$ cat config.mk
export PLATFORM = asap7
export DESIGN_NAME = mmio_router
export DESIGN_NICKNAME = d
export VERILOG_FILES = /design/src/rtl/mmio_pkg.sv /design/src/rtl/mmio_led_bank.sv /design/src/rtl/mmio_router.sv
export SDC_FILE = /design/constraint.sdc
export NUM_CORES = 1
export LEC_CHECK = 0
export BUFFER_PORTS_ARGS = -buffer_cell BUFx4_ASAP7_75t_R
export CORE_MARGIN = 1
export CORE_UTILIZATION = 55
export CORNER = BC
export DETAILED_ROUTE_END_ITERATION = 10
export GPL_TIMING_DRIVEN = 0
export PLACE_DENSITY = 0.87
export SKIP_CTS_REPAIR_TIMING = 1
export SYNTH_ARGS = -nofsm -noshare
export SYNTH_HDL_FRONTEND = slang
export SYNTH_SLANG_ARGS = --single-unit
$ cat constraint.sdc
# times in ps, capacitances in fF
create_clock -name main_clk -period 460 [get_ports main_clk]
set_input_delay 69 -clock main_clk [delete_from_list [all_inputs] [get_ports main_clk]]
set_output_delay 69 -clock main_clk [all_outputs]
set_load 1 [all_outputs]
$ cat src/rtl/mmio_pkg.sv
// Shared types and constants for the memory-mapped IO router.
package mmio_pkg;

  // Router transaction states. Exactly one transaction is in flight at a time.
  typedef enum logic [1:0] {
    ST_IDLE  = 2'd0,
    ST_ISSUE = 2'd1,
    ST_WAIT  = 2'd2,
    ST_RESP  = 2'd3
  } mmio_state_e;

  // Fixed slot assignments on the IO bus
  localparam int SLOT_LED = 0;
  localparam int SLOT_VGA = 1;
  localparam int SLOT_SD  = 2;
  localparam int SLOT_PS2 = 3;

  // Address bit that distinguishes IO space from memory space
  localparam int IO_SPACE_BIT = 31;

endpackage

$ cat src/rtl/mmio_led_bank.sv
// LED register bank living in slot 0: write/readback of single LED bits and
// an internally generated acknowledge one cycle after the select.
module mmio_led_bank #(
  parameter int LED_COUNT = 10,
  parameter int DATA_W    = 16
) (
  input  logic                 clk,
  input  logic                 rst_n,
  input  logic                 issue,
  input  logic                 write,
  input  logic [3:0]           addr,
  input  logic                 wdata_bit,
  output logic                 ack,
  output logic [DATA_W-1:0]    rdata,
  output logic [LED_COUNT-1:0] led_state
);

  logic [LED_COUNT-1:0] led_q;
  logic                 ack_q;

  // LED bits update at the select; addresses beyond LED_COUNT are dropped
  always_ff @(posedge clk or negedge rst_n) begin
    if (!rst_n) begin
      led_q <= '0;
      ack_q <= 1'b0;
    end else begin
      ack_q <= issue;
      for (int i = 0; i < LED_COUNT; i++) begin
        if (issue && write && (addr == 4'(i))) led_q[i] <= wdata_bit;
      end
    end
  end

  // Readback of the addressed LED bit, zero when out of range
  always_comb begin
    rdata = '0;
    for (int i = 0; i < LED_COUNT; i++) begin
      if (addr == 4'(i)) rdata[0] = led_q[i];
    end
  end

  assign ack       = ack_q;
  assign led_state = led_q;

endmodule

$ cat src/rtl/mmio_router.sv
// Memory-mapped IO router: decodes a device slot from the CPU address, pulses
// a one-cycle select, waits for the slot's acknowledge (bounded by TIMEOUT)
// and returns lane-extracted read data or a bus error.
//
// Handshake: a request transfers on a rising edge where req_valid and
// req_ready are both high; req_ready is high only in IDLE. rsp_valid is a
// one-cycle strobe with no back-pressure; rsp_err and rsp_rdata are only
// meaningful (and otherwise 0) while rsp_valid is high.
module mmio_router
  import mmio_pkg::*;
#(
  parameter int                      NUM_SLOTS    = 8,
  parameter int                      SEL_LSB      = 23,
  parameter int                      DATA_W       = 16,
  parameter int                      DEV_ADDR_W   = 15,
  parameter logic [NUM_SLOTS-1:0]    SLOT_PRESENT = 8'h0F,
  parameter int                      TIMEOUT      = 255,
  parameter int                      LED_COUNT    = 10
) (
  input  logic                        main_clk,
  input  logic                        main_rst_n,
  input  logic                        req_valid,
  output logic                        req_ready,
  input  logic [31:0]                 req_addr,
  input  logic [DATA_W-1:0]           req_wdata,
  input  logic                        req_write,
  input  logic                        req_byte,
  output logic                        rsp_valid,
  output logic [DATA_W-1:0]           rsp_rdata,
  output logic                        rsp_err,
  output logic [NUM_SLOTS-1:0]        dev_sel,
  output logic                        dev_write,
  output logic                        dev_byte,
  output logic [DEV_ADDR_W-1:0]       dev_addr,
  output logic [DATA_W-1:0]           dev_wdata,
  input  logic [NUM_SLOTS*DATA_W-1:0] dev_rdata,
  input  logic [NUM_SLOTS-1:0]        dev_ack,
  output logic [LED_COUNT-1:0]        led_out_state
);

  localparam int SLOT_W = $clog2(NUM_SLOTS);
  localparam int LANES  = DATA_W / 8;
  localparam int LANE_W = $clog2(LANES);

  mmio_state_e         state_q, state_d;
  logic [31:0]         addr_q;
  logic                write_q, byte_q;
  logic [DATA_W-1:0]   wdata_q;
  logic [15:0]         cnt_q, cnt_d;
  logic [DATA_W-1:0]   rdata_q, rdata_d;
  logic                err_q, err_d;

  logic [SLOT_W-1:0]   slot;
  logic                mapped;
  logic                slot_is_led;
  logic                led_issue;
  logic                led_ack;
  logic [DATA_W-1:0]   led_rdata;
  logic [DATA_W-1:0]   raw_rdata;
  logic [7:0]          lane_byte;
  logic [DATA_W-1:0]   read_val;
  logic                unused_addr;

  assign slot        = addr_q[SEL_LSB +: SLOT_W];
  assign mapped      = addr_q[IO_SPACE_BIT] && SLOT_PRESENT[slot];
  assign slot_is_led = (slot == SLOT_W'(SLOT_LED));
  assign led_issue   = (state_q == ST_ISSUE) && mapped && slot_is_led;
  assign unused_addr = ^addr_q;

  // Slot 0 data comes from the internal bank, never from the external bus
  assign raw_rdata = slot_is_led ? led_rdata : dev_rdata[int'(slot)*DATA_W +: DATA_W];
  assign lane_byte = 8'(raw_rdata >> {addr_q[LANE_W-1:0], 3'b000});
  assign read_val  = write_q ? '0 :
                     byte_q  ? {{(DATA_W-8){1'b0}}, lane_byte} : raw_rdata;

  mmio_led_bank #(
    .LED_COUNT (LED_COUNT),
    .DATA_W    (DATA_W)
  ) u_led_bank (
    .clk       (main_clk),
    .rst_n     (main_rst_n),
    .issue     (led_issue),
    .write     (write_q),
    .addr      (addr_q[3:0]),
    .wdata_bit (wdata_q[0]),
    .ack       (led_ack),
    .rdata     (led_rdata),
    .led_state (led_out_state)
  );

  // State register plus latched request attributes and response payload
  always_ff @(posedge main_clk or negedge main_rst_n) begin
    if (!main_rst_n) begin
      state_q <= ST_IDLE;
      addr_q  <= '0;
      write_q <= 1'b0;
      byte_q  <= 1'b0;
      wdata_q <= '0;
      cnt_q   <= '0;
      rdata_q <= '0;
      err_q   <= 1'b0;
    end else begin
      state_q <= state_d;
      cnt_q   <= cnt_d;
      rdata_q <= rdata_d;
      err_q   <= err_d;
      if (state_q == ST_IDLE && req_valid) begin
        addr_q  <= req_addr;
        write_q <= req_write;
        byte_q  <= req_byte;
        wdata_q <= req_byte ? {LANES{req_wdata[7:0]}} : req_wdata;
      end
    end
  end

  // Next-state logic: decode, ack/timeout tracking, response capture
  always_comb begin
    state_d = state_q;
    cnt_d   = cnt_q;
    rdata_d = rdata_q;
    err_d   = err_q;
    case (state_q)
      ST_IDLE: begin
        if (req_valid) state_d = ST_ISSUE;
      end
      ST_ISSUE: begin
        cnt_d = '0;
        if (!mapped) begin
          state_d = ST_RESP;
          err_d   = 1'b1;
          rdata_d = '0;
        end else if (!slot_is_led && dev_ack[slot]) begin
          state_d = ST_RESP;
          err_d   = 1'b0;
          rdata_d = read_val;
        end else begin
          state_d = ST_WAIT;
        end
      end
      ST_WAIT: begin
        cnt_d = cnt_q + 16'd1;
        if (slot_is_led ? led_ack : dev_ack[slot]) begin
          state_d = ST_RESP;
          err_d   = 1'b0;
          rdata_d = read_val;
        end else if (cnt_q == 16'(TIMEOUT - 1)) begin
          state_d = ST_RESP;
          err_d   = 1'b1;
          rdata_d = '0;
        end
      end
      ST_RESP: begin
        state_d = ST_IDLE;
      end
      default: state_d = ST_IDLE;
    endcase
  end

  assign req_ready = (state_q == ST_IDLE);
  assign rsp_valid = (state_q == ST_RESP);
  assign rsp_err   = rsp_valid && err_q;
  assign rsp_rdata = rsp_valid ? rdata_q : '0;
  assign dev_sel   = (state_q == ST_ISSUE && mapped) ? (NUM_SLOTS'(1) << slot) : '0;
  assign dev_write = write_q;
  assign dev_byte  = byte_q;
  assign dev_addr  = addr_q[DEV_ADDR_W-1:0];
  assign dev_wdata = wdata_q;

endmodule
## Yosys cells after proc, flatten, opt, wreduce, memory -nomap -nowiden

Memory sizes are Yosys's and may differ from the RTL's.
Cells that the tools add are included.
W data, S select, Z words.

| word-level totals | value |
|---|---|
| register bits after elaboration | 96 |
| bits in read-only memories | 8 |
| input port bits | 189 |
| output and inout bits | 70 |
| memories | 1 |

Memories:

| memory | depth | bits a word | rd ports | clocked after Yosys merged registers in | wr ports | line | text |
|---|---|---|---|---|---|---|---|
| (name not given) | 8 | 1 | 1 | 0 | 0 | mmio_router.sv:65 | `assign mapped = addr_q[IO_SPACE_BIT] && SLOT_PRESENT[slot];` |

| cells by class | value |
|---|---|
| add/subtract/negate cells | 1 |
| magnitude comparators | 1 |
| equal/unequal tests | 16 |
| shift operators | 3 |
| muxes and demuxes | 37 |
| reductions and logical operators | 24 |

Operators with widths:

| kind | count |
|---|---|
| $mux W16 | 9 |
| $shiftx A128 B8 Y16 | 1 |
| $pmux W16 S2 | 2 |
| $mux W1 | 19 |
| $logic_and A1 B1 Y1 | 17 |
| $add A16 B1 Y16 const B | 1 |
| $eq A16 B8 Y1 const B | 1 |
| $eq A4 B3 Y1 const B | 4 |
| $shr A16 B4 Y8 | 1 |
| $eq A4 B2 Y1 const B | 2 |
| $eq A4 B4 Y1 const B | 2 |
| $mux W8 | 1 |
| $pmux W2 S4 | 1 |
| $shl A1 B3 Y8 const A | 1 |
| $mux W2 | 3 |
| $ne A3 B3 Y1 const B | 2 |
| $eq A2 B2 Y1 const B | 2 |
| $eq A4 B1 Y1 const B | 1 |
| $logic_not A4 Y1 | 1 |
| $lt A3 B4 Y1 const B | 1 |
| $bmux W1 S3 | 1 |
| $logic_not A3 Y1 | 1 |
| $reduce_and A3 Y1 | 1 |
| $eq A2 B1 Y1 const B | 1 |
| 6 further kinds | 6 |

## Longest topological paths before layout

Gate-level depths: netlist of the first run.

| depth | value |
|---|---|
| depth in word-level cells | 18 |
| depth in mapped cells | 9 |
| depth with buffers taken out | 6 |

## By module

From an unflattened synthesis of the first run, not the netlist that was laid out.

| unflattened totals | value |
|---|---|
| cell total of the unflattened synthesis | 699 |
| area, all modules | 85.351 sq um |

Modules (own cells, without submodules):

| module | times used | cells an instance | area an instance (sq um) | sequential area each (sq um) |
|---|---|---|---|---|
| mmio_router | 1 | 597 | 73.352 | 27.294 |
| mmio_led_bank | 1 | 102 | 11.999 | 4.170 |

## Worst setup path after synthesis of the first run

OpenSTA, ideal clock, no wires.

| timing | value |
|---|---|
| kind | register -> register |
| from | register cnt_q[0] |
| to | register cnt_q[15] |
| library setup time | 5.7 ps |
| arrival time | 246.9 ps |
| required time | 454.3 ps |
| path slack | 207.4 ps |
| stages on the path, launching flop included | 7 |
| clock period less this slack | 252.6 ps |
| cell sequence | DFFASRHQNx1 -> OR3x2 -> OR5x1 -> OR4x1 -> OR3x2 -> OR3x1 -> AO32x1 |

| between the ends | value |
|---|---|
| word-level cells in the longest chain between the ends | 2 |

RTL lines:

| item | line | text |
|---|---|---|
| from (decl) | mmio_router.sv:49 | `logic [15:0] cnt_q, cnt_d;` |
| from (signal assigned) | mmio_router.sv:104 | `cnt_q <= cnt_d;` |
| $add A16 B1 Y16 | mmio_router.sv:141 | `cnt_d = cnt_q + 16'd1;` |
| $pmux W16 S2 | mmio_router.sv:122 | `case (state_q)` |

Every way passes these cells.
A chain may end at the register's enable or synchronous reset.

## Final worst setup path of the first run

| timing | value |
|---|---|
| from | register addr_q[24] |
| to | output port dev_sel[2] |

| between the ends | value |
|---|---|
| word-level cells in the longest chain between the ends | 5 |
| elaborated cells on any way between the ends | 6 |
| those cells by class | shift (1); mux (2); reduce/logical (2); memory (1) |

RTL lines:

| item | line | text |
|---|---|---|
| from (decl) | mmio_router.sv:46 | `logic [31:0] addr_q;` |
| from (signal assigned) | mmio_router.sv:108 | `addr_q <= req_addr;` |
| $mem_v2 Z8 W1 | n/a |  |
| $mux W1 (not written as such) | mmio_router.sv:65 |  |
| $logic_and A1 B1 Y1 | mmio_router.sv:65 |  |
| $logic_and A1 B1 Y1 | mmio_router.sv:163 | `assign dev_sel = (state_q == ST_ISSUE && mapped) ? (NUM_SLOTS'(1) << slot) : '0;` |
| $mux W8 * | mmio_router.sv:163 |  |
| to (decl) | mmio_router.sv:31 | `output logic [NUM_SLOTS-1:0] dev_sel,` |

Mark *: on every way between the ends. The rest lies on a longest branch, timed or not. The select of a mux whose other input is x is not followed.

==> summary.txt, run 1 <==
Pwr
  – Clock group share of total power: a little under a tenth
  – Sw Pwr: between 0.0007 and 0.0008 W
  – Int Pwr: ~0.0010 W
  – Logic pwr share: 66.6%
  – Peak supply drop: 4.38 mV
  – Switch share: between 40% and 50%
  – Leakage Power: around 63 nW
  – Pwr per Cell Area: 15200 mW/mm^2
  – Sequential power share: 23.9%

Placed design
  – Half-perimeter wire length after placement: about 1900 um
  – Placer's final routability congestion estimate: approximately 0.59
  – Port-buffer cells: around 220
  – Dpl cells: 1088

Setup path
  – Slowest CP cell: DFFASRHQNx1
  – WP data arrival: roughly 250 ps
  – Critical path class: flip-flop to output port
  – Critical path peak fanout: 10
  – Worst endpoint required time: ~400 ps
  – R2R Setup Slk: about 190 ps
  – Crit Reg-Reg Startpoint: cnt_q[0]$_DFFE_PN0P_
  – Critical path cell sequence: BUFx2 > INVx1 > AND2x2 > BUFx2 > AND2x2 > BUFx4
  – Setup crit end kind: output port
  – R2R depth: 6
  – Setup crit start: addr_q[24]$_DFFE_PN0P_
  – Worst setup SP type: flip-flop
  – Crit path to: dev_sel[2]
  – Reg2reg end: cnt_q[15]$_DFFE_PN0P_
  – CP peak stage delay: roughly 40 ps

Drt
  – Avg WL per Cell: around 2.2 um
  – Initial DRC count: around 240
  – Post-DR vias/cell: between 7 and 8
  – DRT Pass-1 Iters: 4
  – DRC: 0
  – Vias: between 7k and 8k
  – DRT antenna net count: 0
  – Final wirelength: 2440 um

Global route
  – First-pass GRT wire length: between 3000 and 4000 um
  – Total grt overflow: 0
  – Tot GR Track Use: between 10 and 15%
  – Vias in the first global route: between 7k and 8k
  – Largest net degree at the start of global routing: between 80 and 90

Logic synthesis
  – FF+latch count, synth: 83
  – Post-synth top area share: 37.1%
  – Top post-synthesis cells by area: DFFASRHQNx1, AO21x1, AND2x2
  – Register area share after synthesis: a little under two fifths
  – Most used flip-flop cell after synthesis: DFFASRHQNx1
  – Synth Cell Area: between 80 and 90 um^2
  – Cell count after synthesis: 690
  – Avg Cell Area, Syn: 0.123 um^2
  – Library cells used by synthesis: 30
  – Cell accounting for the most synthesized area: DFFASRHQNx1
  – Asr flop ratio synth: 100%
  – Syn. warnings: 1

Run status
  – Status: finished, final reports clean

Floorplanning
  – Die area: between 200 and 250 um^2
  – Chip height: about 14 um
  – # IOs: 259
  – Starting density of the core: a little under three fifths
  – Rows: 45
  – Die width: about 14 um
  – Core area: around 150 um^2

Clock network
  – Worst-path clk slew: roughly 20 ps
  – Clock Path Buffers: 2
  – CTS tree: done
  – Clock sinks: 83
  – TritonCTS Buffers: 9
  – CTS Root Cell: BUFx4
  – H-tree depth: 3
  – Clock Latency Late Sink: 49 ps

Final layout
  – # diodes: 0
  – Nets: 1198
  – Layout cell share with drive strength beyond 1: 45.3%
  – Sequential cell area: roughly 31 um^2
  – Layout fillers: ~850
  – Most frequent cells in the layout: BUFx4, INVx1, AO21x1
  – Most common cell after layout, fill and taps aside: BUFx4
  – Area growth from synthesis to layout: 36.2%
  – Fin cells: approximately 1.1k
  – Multi-input logic area: 44.0 um^2

STA
  – Period utilization: between 60% and 70%
  – Final count of negative-setup-slack endpoints: 0
  – Crit path time final: around 320 ps
  – Fmax achieved: approximately 3200 MHz
  – RSZ-0062 raised after global routing: false
  – Fin. Hold Viols: 0
  – Slew @ Worst Pin: just over 200 ps
  – Clock Skew: 3.61 ps
  – Setup TNS: 0 ps
  – Max Slew Vio Count: 0
  – Slew HR: a little over a third

Min path
  – Hold/Removal Path Class: primary input to async pin

Run
  – Max Cap Viol: 0
metrics by stage:
stage	util [%]	setup WS, ps	power, W	cell area (um^2)	hold WS [ps]
after detailed placement	75.8	193	0.00159	114	39.5
after CTS	76.8	148	0.00175	115	36.9
after global routing	76.8	139	0.00181	115	29.0
final	76.8	145	0.00176	115	31.7
after floorplan	-	207	0.00127	88.4	38.0
after global placement	75.8	195	0.00158	114	39.0
how the worst min path moves through the flow:
stage                                        startpoint                             endpoint  slack (ps)  cells past startpoint
CTS                                         req_addr[5]                addr_q[5]$_DFFE_PN0P_          37                      2
global placement    u_led_bank.led_state[2]$_DFFE_PN0P_  u_led_bank.led_state[2]$_DFFE_PN0P_          39                      1
finish                                       main_rst_n                cnt_q[12]$_DFFE_PN0P_          32                      1
detailed placement            dev_wdata[14]$_DFFE_PN0P_            dev_wdata[14]$_DFFE_PN0P_          39                      1
global route                                 main_rst_n                cnt_q[12]$_DFFE_PN0P_          29                      1
floorplan                     dev_wdata[14]$_DFFE_PN0P_            dev_wdata[14]$_DFFE_PN0P_          38                      1
routing by layer:
layer  global-route usage, %  vias up  wire length (um)
M7                         0        -                 0
M6                         0        0                 0
M5                      6.79        3               189
M4                      6.12      169               391
M3                      26.2      737              1090
M2                      30.8     4000               761
M1                         -     2916                 -
final cells by class:
class                      count  area share, %
tie                           87           3.30
tap                           90           2.27
clock buffer                  11           1.01
sequential                    83           27.3
buffer                        68           4.29
multi-input combinational    440           38.1
timing repair buffer         223           19.7
clock inverter                 5          0.379
inverter                      97           3.68
sequential cells by signal, summed over array words and instances, names as in the netlist:
register              cells
err_q                     1
dev_write                 1
rdata_q                  16
state_q                   2
dev_byte                  1
u_led_bank.ack            1
dev_wdata                16
cnt_q                    16
u_led_bank.led_state     10
addr_q                   19
worst max-delay path: cells and delay by family (launching register included):
kind	cells	cell delay, ps
buffers and inverters	4	102
AND/OR/NAND/NOR	2	48
flip-flops	1	40
cell usage after synthesis (12+ instances only):
cell / number
AO21x1: 91
NAND2x1: 24
OAI21x1: 13
AND3x1: 12
DFFASRHQNx1: 83
AO221x1: 16
INVx1: 97
AND2x2: 76
AOI21x1: 14
OA211x2: 30
AND4x1: 14
OR4x1: 14
NOR2x1: 33
OR3x1: 20
BUFx2: 68
OA21x2: 25
logic make-up after synthesis:
| kind of cell | synth area share [%] |
|---|---|
| AO/OA/AOI/OAI | 27.8 |
| XOR/XNOR | 0.379 |
| buffers and inverters | 10.9 |
| flip-flops | 37.1 |
| other | 0.103 |
| AND/OR/NAND/NOR | 23.7 |
power groups by stage:
stage	logic (W)	clock network, W	registers, W
2_1_floorplan	0.000855	0	0.000419
3_3_place_gp	0.00115	0	0.000426
3_5_place_dp	0.00116	0	0.000427
4_1_cts	0.00116	0.000168	0.000420
5_1_grt	0.00121	0.000174	0.000425
6_report	0.00117	0.000167	0.000420
Power figures use the tool's default switching activity.
==> run 2: changes to the inputs <==
CORE_UTILIZATION = 46   (was 55)
PLACE_DENSITY = 0.78   (was 0.87)
clock period = 270 ps   (was 460 ps; I/O delays follow)
==> summary.txt, run 2 (same netlist as run 1, synthesis figures left out) <==
Run status
  – Status: finished, final reports clean

Global route
  – Vias in the first global route: 7172 (-1.8%)
  – First-pass GRT wire length: 3790 um (+1.3%)
  – Total grt overflow: 0 (unchanged)
  – Largest net degree at the start of global routing: 84 (unchanged)
  – Tot GR Track Use: 12.4% (-1.8 points)

Floorplanning
  – Core area: 179 um^2 (+19%)
  – Chip height: 15.6 um (+8.0%)
  – Starting density of the core: 47.4% (-9.0 points)
  – Rows: 49 (+8.9%)
  – # IOs: 259 (unchanged)
  – Die area: 242 um^2 (+17%)
  – Die width: 15.6 um (+8.0%)

Pwr
  – Peak supply drop: 5.93 mV (+35%)
  – Total power: 0.00304 W (+73%)
  – Pwr per Cell Area: 26100 mW/mm^2 (+72%)
  – Clock group share of total power: 10.6% (+1.1 points)
  – Switch share: 41.8% (-0.19 points)
  – Leakage Power: 64.0 nW (+0.89%)
  – Int Pwr: 0.00177 W (+74%)
  – Sequential power share: 23.4% (-0.5 points)
  – Logic pwr share: 66.1% (-0.5 points)
  – Sw Pwr: 0.00127 W (+72%)

Setup path
  – Worst endpoint required time: 230 ps (-162 ps)
  – Crit Reg-Reg Startpoint: cnt_q[1]$_DFFE_PN0P_
  – R2R Setup Slk: 7 ps (-180 ps)
  – CP peak stage delay: 42 ps (about the same)
  – Setup crit end kind: output port
  – Critical path class: flip-flop to output port
  – R2R depth: 6 (unchanged)
  – Critical path cell sequence: BUFx2 > INVx3 > AND2x2 > BUFx2 > AND2x2 > BUFx4
  – Worst setup SP type: flip-flop
  – WP data arrival: 223 ps (-23 ps)
  – Critical path peak fanout: 10 (unchanged)
  – Slowest CP cell: DFFASRHQNx1
  – Reg2reg end: cnt_q[15]$_DFFE_PN0P_

STA
  – Max Slew Vio Count: 0 (unchanged)
  – Period utilization: around 98%
  – Slew @ Worst Pin: 181 ps (-22.1 ps)
  – Clock Skew: 3.85 ps (+0.242 ps)
  – Setup TNS: 0 ps (unchanged)
  – Final count of negative-setup-slack endpoints: 0 (unchanged)
  – Fmax achieved: 3800 MHz
  – Slew HR: 43.5% (+6.9 points)
  – Crit path time final: about 260 ps
  – Fin. Hold Viols: 0 (unchanged)
  – RSZ-0062 raised after global routing: false

Final layout
  – Biggest register: addr_q
  – Layout fillers: 1036 (+22%)
  – Nets: 1199 (+0.083%)
  – Finished Core Util: 65.2% (-12 points)
  – Most frequent cells in the layout: BUFx4, INVx1, AO21x1
  – # diodes: 0 (unchanged)
  – Most common cell after layout, fill and taps aside: BUFx4
  – Layout cell share with drive strength beyond 1: 45.5% (+0.25 points)
  – Max FFs per register: 19 (unchanged)
  – Area growth from synthesis to layout: 37.3%

Clock network
  – Clock sinks: 83 (unchanged)
  – Clock Path Buffers: 2 (unchanged)
  – H-tree depth: 3 (unchanged)
  – Clock Latency Late Sink: 50 ps (about the same)
  – TritonCTS Buffers: 9 (unchanged)
  – CTS tree: done
  – CTS Root Cell: BUFx4
  – Worst-path clk slew: 21 ps (+2 ps)

Drt
  – DRC: 0 (unchanged)
  – Post-DR vias/cell: 7.10 (+0.22%)
  – Avg WL per Cell: 2.25 um (+1.8%)
  – Initial DRC count: 167 (-30%)
  – DRT Pass-1 Iters: 4 (unchanged)
  – Final wirelength: 2500 um (+2.6%)
  – Vias: 7906 (+1.0%)
  – DRT antenna net count: 0 (unchanged)

Placed design
  – Port-buffer cells: 223 (unchanged)
  – Placer's final routability congestion estimate: 0.610 (+3.0%)
  – Half-perimeter wire length after placement: 1970 um (+2.2%)

Min path
  – Hold/Removal Path Class: primary input to flip-flop
  – Hold Path Depth: 2
  – Worst hold endpoint: addr_q[5]$_DFFE_PN0P_
  – HP Start: req_addr[5]

Run
  – Max Cap Viol: 0 (unchanged)
==> run 2: how the worst max path moves through the flow <==
stage / from / endpoint / slack [ps]
finish: addr_q[24]$_DFFE_PN0P_ / dev_sel[2] / 7
global placement: cnt_q[0]$_DFFE_PN0P_ / cnt_q[15]$_DFFE_PN0P_ / 3
detailed placement: cnt_q[0]$_DFFE_PN0P_ / cnt_q[15]$_DFFE_PN0P_ / 3
global route: addr_q[24]$_DFFE_PN0P_ / dev_sel[2] / 0.4
CTS: addr_q[24]$_DFFE_PN0P_ / dev_sel[2] / -11
floorplan: cnt_q[0]$_DFFE_PN0P_ / cnt_q[15]$_DFFE_PN0P_ / 17
==> run 2: per-layer routing <==
| metal | wire length [um] | track usage, % | vias up |
|---|---|---|---|
| M7 | 0 | 0 | - |
| M1 | - | - | 2918 |
| M6 | 0 | 0 | 0 |
| M2 | 795 | 26.9 | 4131 |
| M5 | 202 | 6.33 | 0 |
| M3 | 1100 | 22.5 | 705 |
| M4 | 400 | 5.45 | 152 |
==> run 2: power groups by stage <==
stage	sequential, W	clock [W]	combinational, W
after floorplan	0.000714	0	0.00146
after global placement	0.000724	0	0.00197
after detailed placement	0.000727	0	0.00198
after CTS	0.000714	0.000323	0.00198
after global routing	0.000720	0.000336	0.00209
final	0.000710	0.000321	0.00201
==> run 2: layout make-up <==
cell class,count,area (um^2),share of cell area (%)
Clock inverter,5,0.714,0.614
Timing Repair Buffer,225,22.9,19.7
Multi-Input combinational cell,440,44.0,37.8
Sequential cell,83,31.5,27.0
Tie cell,87,3.81,3.27
Inverter,97,4.29,3.68
Buffer,67,4.94,4.25
Tap cell,98,2.86,2.46
Clock buffer,11,1.33,1.14
==> run 2: per-stage QoR <==
stage               cells  setup slack [ps]  area, um^2  hold WS [ps]
floorplan             775              17.4        88.4          23.6
global placement     1096              3.06         114          39.1
detailed placement   1096              2.65         114          39.4
CTS                  1112             -10.8         116          7.08
global route         1113             0.442         116          5.61
finish               1113              6.59         116          8.00
==> run 2: critical path, delay by kind of cell, from the launching register on <==
kind | cells | cell delay (ps)
DFF | 1 | 42
and+or+nand+nor | 2 | 43
buffers and inverters | 4 | 85
